## config.mk

```make
export PLATFORM = ihp-sg13g2
export DESIGN_NAME = rca_serial_adder
export DESIGN_NICKNAME = d
export VERILOG_FILES = /design/src/rtl/rca_serial_adder.sv
export SDC_FILE = /design/constraint.sdc
export NUM_CORES = 1
export LEC_CHECK = 0
export BUFFER_PORTS_ARGS = -buffer_cell sg13g2_buf_2
export CAP_MARGIN = 20
export CORE_ASPECT_RATIO = 1.4
export CORE_MARGIN = 17
export CORE_UTILIZATION = 39
export DETAILED_ROUTE_END_ITERATION = 8
export HOLD_SLACK_MARGIN = 0.02
export PLACE_DENSITY_LB_ADDON = 0.12
export SETUP_SLACK_MARGIN = 0.4
export SLEW_MARGIN = 20
export SYNTH_ARGS = -nofsm -noshare
export SYNTH_HDL_FRONTEND = slang
export SYNTH_SLANG_ARGS = --single-unit
```

## constraint.sdc

```tcl
create_clock -name clk -period 1.4 [get_ports clk]
set_clock_uncertainty 0.15 [all_clocks]
set_input_delay 0.07 -clock clk [delete_from_list [all_inputs] [get_ports clk]]
set_output_delay 0.07 -clock clk [all_outputs]
set_load 0.02 [all_outputs]
```

## src/rtl/rca_serial_adder.sv

```systemverilog
// rca_serial_adder: multi-cycle WIDTH-bit unsigned adder that runs one 4-bit
// ripple-carry slice per cycle (LSB nibble first) and holds the slice carry in a
// register between cycles. One operation in flight; valid/ready on both sides.
//
// Ports:
//   clk        clock, rising edge
//   rst_n      asynchronous active-low reset
//   in_valid   operand request valid
//   in_ready   operands accepted this cycle if in_valid (high only in IDLE)
//   a, b, cin  operands, sampled on in_valid && in_ready
//   out_valid  registered result valid (high only in DONE)
//   out_ready  consumer accepts result
//   sum, cout  registered result {cout,sum} = a + b + cin

// 4-bit ripple-carry slice.
module rca4 (
  input  logic [3:0] a,
  input  logic [3:0] b,
  input  logic       cin,
  output logic [3:0] sum,
  output logic       cout
);
  logic [4:0] c;

  always_comb begin
    sum  = '0;
    c    = '0;
    c[0] = cin;
    for (int i = 0; i < 4; i++) begin
      sum[i]   = a[i] ^ b[i] ^ c[i];
      c[i+1]   = (a[i] & b[i]) | (c[i] & (a[i] ^ b[i]));
    end
    cout = c[4];
  end
endmodule

module rca_serial_adder #(
  parameter int unsigned WIDTH = 16
) (
  input  logic             clk,
  input  logic             rst_n,
  input  logic             in_valid,
  output logic             in_ready,
  input  logic [WIDTH-1:0] a,
  input  logic [WIDTH-1:0] b,
  input  logic             cin,
  output logic             out_valid,
  input  logic             out_ready,
  output logic [WIDTH-1:0] sum,
  output logic             cout
);
  localparam int unsigned NSLICE = WIDTH / 4;
  localparam int unsigned CW     = (NSLICE > 1) ? $clog2(NSLICE) : 1;

  typedef enum logic [1:0] {
    IDLE = 2'd0,
    RUN  = 2'd1,
    DONE = 2'd2
  } state_t;

  state_t           state;
  logic [CW-1:0]    cnt;
  logic             carry;
  logic [WIDTH-1:0] a_reg;
  logic [WIDTH-1:0] b_reg;
  logic [WIDTH-1:0] acc;

  logic [3:0]       slice_sum;
  logic             slice_cout;
  logic [WIDTH+3:0] acc_cat;
  logic [WIDTH-1:0] acc_next;

  rca4 u_slice (
    .a    (a_reg[3:0]),
    .b    (b_reg[3:0]),
    .cin  (carry),
    .sum  (slice_sum),
    .cout (slice_cout)
  );

  // New slice result enters at the top; after NSLICE shifts the LSB nibble lands at bit 0.
  assign acc_cat  = {slice_sum, acc};
  assign acc_next = acc_cat[WIDTH+3:4];

  assign in_ready = (state == IDLE);

  // Control FSM plus datapath registers.
  always_ff @(posedge clk or negedge rst_n) begin
    if (!rst_n) begin
      state     <= IDLE;
      cnt       <= '0;
      carry     <= 1'b0;
      a_reg     <= '0;
      b_reg     <= '0;
      acc       <= '0;
      sum       <= '0;
      cout      <= 1'b0;
      out_valid <= 1'b0;
    end else begin
      case (state)
        IDLE: begin
          if (in_valid) begin
            a_reg <= a;
            b_reg <= b;
            carry <= cin;
            cnt   <= '0;
            state <= RUN;
          end
        end
        RUN: begin
          a_reg <= a_reg >> 4;
          b_reg <= b_reg >> 4;
          acc   <= acc_next;
          carry <= slice_cout;
          cnt   <= cnt + CW'(1);
          if (cnt == CW'(NSLICE - 1)) begin
            sum       <= acc_next;
            cout      <= slice_cout;
            out_valid <= 1'b1;
            state     <= DONE;
          end
        end
        DONE: begin
          if (out_ready) begin
            out_valid <= 1'b0;
            state     <= IDLE;
          end
        end
        default: begin
          out_valid <= 1'b0;
          state     <= IDLE;
        end
      endcase
    end
  end
endmodule

```

=== Word level (Yosys, flattened, before mapping) ===
Index checks and enable logic that the tools add are counted.

* Logic and storage cells: 58
* Flip-flop bits (word level): 71

* Bitwise gates (word level): 21
* Mux-type cells: 15
* Equal/unequal tests: 6
* Reductions and logical operators: 6
* Add/subtract/negate cells: 1

{| class="wikitable"
|+ Operators with widths
! kind !! number
|-
| case mux 16 bit (2 select lines) || 2
|-
| 2-to-1 mux 16 bit || 2
|-
| bitwise AND 1 bit || 8
|-
| 2-to-1 mux 2 bit || 4
|-
| bitwise XOR 1 bit || 8
|-
| inequality test 2 bit, second input constant || 3
|-
| case mux 2 bit (3 select lines) || 1
|-
| AND reduction 3 bit || 2
|-
| equality test 2 bit, second input constant || 2
|-
| bitwise OR 1 bit || 4
|-
| case mux 2 bit (2 select lines) || 1
|-
| AND reduction 2 bit || 2
|-
| 2-to-1 mux 1 bit || 3
|-
| case mux 1 bit (3 select lines) || 1
|-
| adder 2 x 1 -> 2 bit, second input constant || 1
|-
| equality test 2 x 1 -> 1 bit, second input constant || 1
|-
| logical NOT 2 bit || 1
|-
| case mux 1 bit (2 select lines) || 1
|-
| nonzero test 2 bit || 1
|-
| NOT 1 bit || 1
|}

=== Depth between registers and ports, before layout ===
* Depth after elaboration: 10
* Mapped depth: 6

=== Hierarchy ===
Synthesis repeated with hierarchy kept, for this count alone.

* Cell total of the unflattened synthesis: 283
* Area, all modules: 5660.8 µm²

{| class="wikitable"
|+ By module, submodules not included
! module !! area each (µm²) !! cells an instance !! instances
|-
| rca_serial_adder || 5421.4 || 261 || 1
|-
| rca4 || 239.5 || 22 || 1
|}

=== Worst setup path before layout ===
Ideal clock, no wire load.

* Path type: reg2reg
* Start: reg b_reg[0]
* End: reg acc[15]
* Data required time: 1.126 ns
* Data arrival time: 0.781 ns
* Cell stages (with the launch flop): 7
* Setup slack: 0.345 ns
* Cells stage by stage: dfrbpq_1 -> a21oi_2 -> or3_1 -> buf_4 -> a21oi_2 -> and4_1 -> nor3_1

* Cells in the longest elaborated chain, start to end: 8
* Elaborated cells between the ends (all ways): 9
* Those cells by class: 9 x bitwise

{| class="wikitable"
|+ RTL lines
! item !! RTL line !! RTL
|-
| start: declaration || 65 || <nowiki>logic [WIDTH-1:0] b_reg;</nowiki>
|-
| start signal: assignment || 112 || <nowiki>b_reg <= b_reg >> 4;</nowiki>
|-
| bitwise XOR 1 bit || 31 || <nowiki>c[i+1] = (a[i] & b[i]) | (c[i] & (a[i] ^ b[i]));</nowiki>
|-
| bitwise AND 1 bit || 31 ||
|-
| bitwise OR 1 bit * || 31 ||
|-
| bitwise AND 1 bit * || 31 ||
|-
| bitwise OR 1 bit * || 31 ||
|-
| bitwise AND 1 bit * || 31 ||
|-
| bitwise OR 1 bit * || 31 ||
|-
| bitwise XOR 1 bit * || 30 || <nowiki>sum[i] = a[i] ^ b[i] ^ c[i];</nowiki>
|-
| end signal: assignment || 113 || <nowiki>acc <= acc_next;</nowiki>
|-
| end: declaration || 66 || <nowiki>logic [WIDTH-1:0] acc;</nowiki>
|}

Every way passes the cells marked *; elsewhere a longest branch is shown, timed or not.
A chain may end at the register's enable or synchronous reset.

=== Worst setup path after layout ===
* Start: reg state[0]
* End: reg a_reg[2]

* Cells in the longest elaborated chain, start to end: 3
* Elaborated cells between the ends (all ways): 6
* Those cells by class: 2 x eq/ne; 1 x mux; 3 x reduce/logical

{| class="wikitable"
|+ RTL lines
! item !! RTL line !! RTL
|-
| start: declaration || 61 || <nowiki>state_t state;</nowiki>
|-
| start signal: assignment || 90 || <nowiki>state <= IDLE;</nowiki>
|-
| start signal: assignment || 107 || <nowiki>state <= RUN;</nowiki>
|-
| start signal: assignment || 120 || <nowiki>state <= DONE;</nowiki>
|-
| equality test 2 x 1 -> 1 bit or logical NOT 2 bit (tied branches) || 100 || <nowiki>case (state)</nowiki>
|-
| nonzero test 2 bit (no line) or inequality test 2 bit (tied branches) || - ||
|-
| AND reduction 2 bit (no line) || - ||
|-
| end signal: assignment || 111 || <nowiki>a_reg <= a_reg >> 4;</nowiki>
|-
| end: declaration || 64 || <nowiki>logic [WIDTH-1:0] a_reg;</nowiki>
|}

Several ways; a longest one is shown, not always the timed one.

==> results.yml <==
yosys:
  synth_area_sq_um: 5660
  ys_ff_latch: 67
  synthDistinctLibCells: 31
  synth_top_cell_area_share: 0.580
  yosysMostFrequentCell: "dfrbpq_1"
  synth_area_leaders: "dfrbpq_1 (58%), mux2_1 (7.7%), o21ai_1 (6.6%)"
  yosys.area.top_type: "dfrbpq_1"
  ys_seq_area_frac: 0.580
  netlist_instances: 303
  yosysWarnings: 1
  synth_common_cells: "dfrbpq_1 (67), nand2_1 (41), o21ai_1 (41)"
  synth-main-ff-cell: "dfrbpq_1"
  synth_nets: 340
  syn_avg_cell_area_sq_um: 18.7
timing:
  whs_ns: 0.0145
  setup_slack_ns: 0.320
  clock.fmax_ghz: 0.926
  period_needed_ns: 1.08
  slew_headroom: 0.915
  tns_ns: 0
  setup_violations: 0
  slew_viol_final: 0
  period_share: 0.771
  rsz0062_at_grt: "true"
  worstMarginPinSlew_ns: 0.213
  hold_viol_final: 0
  drv_fanout: 1
cts:
  cts_tree: "built"
  htree_levels: 4
  clockRootBuffer: "buf_8"
  numCtsBuffers: 17
  path_clk_slew_ns: 0.03
  insertion_delay_ns: 0.30
  cts.path.max_buffers: 2
  cts_sinks: 67
floorplanning:
  fp.dieH_um: 177
  std_cell_rows: 37
  ios: 56
  nWellTaps: 0
  fp.dieW_um: 136
  core_sq_um: 14200
  start_util: 0.400
  die_area_sq_um: 24000
power:
  p_per_area_nw_per_um2: 1210
  p_leak_uw: 0.439
  irDropWorstVdd_mv: 18.1
  power_uw: 10300
worst_setup_path:
  worstSetupStartpointType: "flop"
  crit_path_max_fanout: 5
  cpMaxStageDelayCell: "dfrbpq_2"
  arrival_ns: 1.10
  path_buf_inv: 2
  cp-end-kind: "flop"
  slowest_delay_ns: 0.22
  critical_path_required_ns: 1.42
  path_class: "reg2reg"
  crit_family: "flip-flops"
  crit_chain: "nor2b_2 -> buf_8 -> buf_1 -> mux2_1 -> nor2_2 -> a21oi_1"
route:
  firstDrtPassIters: 4
  wl_metal2_mm: 6.92
  vias: 2677
  routed_wl_mm: 11.5
  wl_metal4_um: 137
  wl_metal3_mm: 4.42
  route.detailed.drc: 0
  drt_iter0_drc: 124
  vias_per_cell: 5.59
  ant_nets: 0
  wl_per_cell_um: 24.0
hold_path:
  min_path_type: "in2reg"
final_layout:
  diodes: 0
  fillCellCount: 698
  multi_input_area_sq_um: 2160
  drive_above_1_share: 0.305
  regArea_sq_um: 3300
  fin_area_sq_um: 8570
  nNetsFinal: 505
  area_growth_syn_to_layout_pct: 51.5
global_routing:
  grt_usage: 0.0679
  grt_pass1_wl_mm: 17.9
  antenna_found_initial: 0
  grt_max_degree: 17
  grt_pass1_vias: 2822
  grt_overflow_total: 0
outcome:
  violations: "fanout limit"
  status: "finished with violations"
placement:
  gp_congestion: 0.508
  dp_slack_ns: 0.147
  portBuffers: 55
  placed_cell_area_sq_um: 6340
  dpl.hpwl_mm: 7.74
job:
  maxCapViolations: 0
==> final cells by class <==
cell class | count | area share
multi-input cells | 209 | 0.252
repair buffers | 164 | 0.262
clock inverters | 13 | 0.00825
clock buffers | 17 | 0.0874
inverters | 9 | 0.00656
flip-flops and latches | 67 | 0.384
==> final timing paths <==
kind                          start         to  slack, ns  cells past startpoint
max                        state[0]   a_reg[2]       0.32                      6
min                        in_valid   a_reg[2]       0.01                      5
max reg2reg                state[0]   a_reg[2]       0.32                      6
min reg2reg                b_reg[4]   b_reg[4]       0.13                      2
max in group asynchronous     rst_n  out_valid       0.49                      4
min in group asynchronous     rst_n   b_reg[9]       0.21                      2
==> layout by cell type, fill, tap and decap left out, drive strengths merged, types with 2 or more instances in the layout <==
master	n
dfrbpq	67
buf	145
o21ai	41
nand3	3
a22oi	10
a21oi	33
mux2	24
xnor2	5
nor2b	2
nor2	13
nand4	2
inv	22
dlygate4sd3	36
and2	22
nand2b	2
xor2	2
nand2	42
==> layer usage <==
layer,global-route usage,share of wire,vias up
Metal5,0,0,-
Metal4,0,0.012,0
Metal3,0.0996,0.39,30
Metal2,0.180,0.60,1207
Metal1,-,-,1440
==> cell families (layout without fill, tap and decap cells) <==
logic type	Yosys count	after routing	share of synthesized area
mux	24	24	0.0770
flops	67	67	0.580
buf+inv	27	203	0.0462
simple gates	92	92	0.134
compound gates	86	86	0.145
xor+xnor	7	7	0.0180
==> metrics by stage <==
step            util  cells
3_5_place_dp   0.448    381
4_1_cts        0.571    468
3_3_place_gp   0.448    381
6_report       0.605    479
5_1_grt        0.605    479
2_1_floorplan      -    303
==> where the power goes <==
part	total, uW	internal (uW)	switching [uW]
clock	2450	1740	711
sequential	4190	3830	352
combinational	3700	2130	1570
total	10300	7700	2630
==> timing repair <==
action / in CTS / in global routing
setup endpoints to repair: 59 / 107
setup buffers: 21 / 11
pin swaps: 12 / 13
gates cloned: 0 / 0
gates resized for setup: 32 / 52
hold buffers: 36 / 0
endpoints found under the hold margin: 52 / 0
==> tightest hold or removal path, cell delays in order <==
cell and delay [ns]:
buf_2 0.07, o21ai_1 0.07, buf_2 0.12, nor2_2 0.06
a21oi_1 0.03
Note: power is estimated with default switching activity, not from simulation.
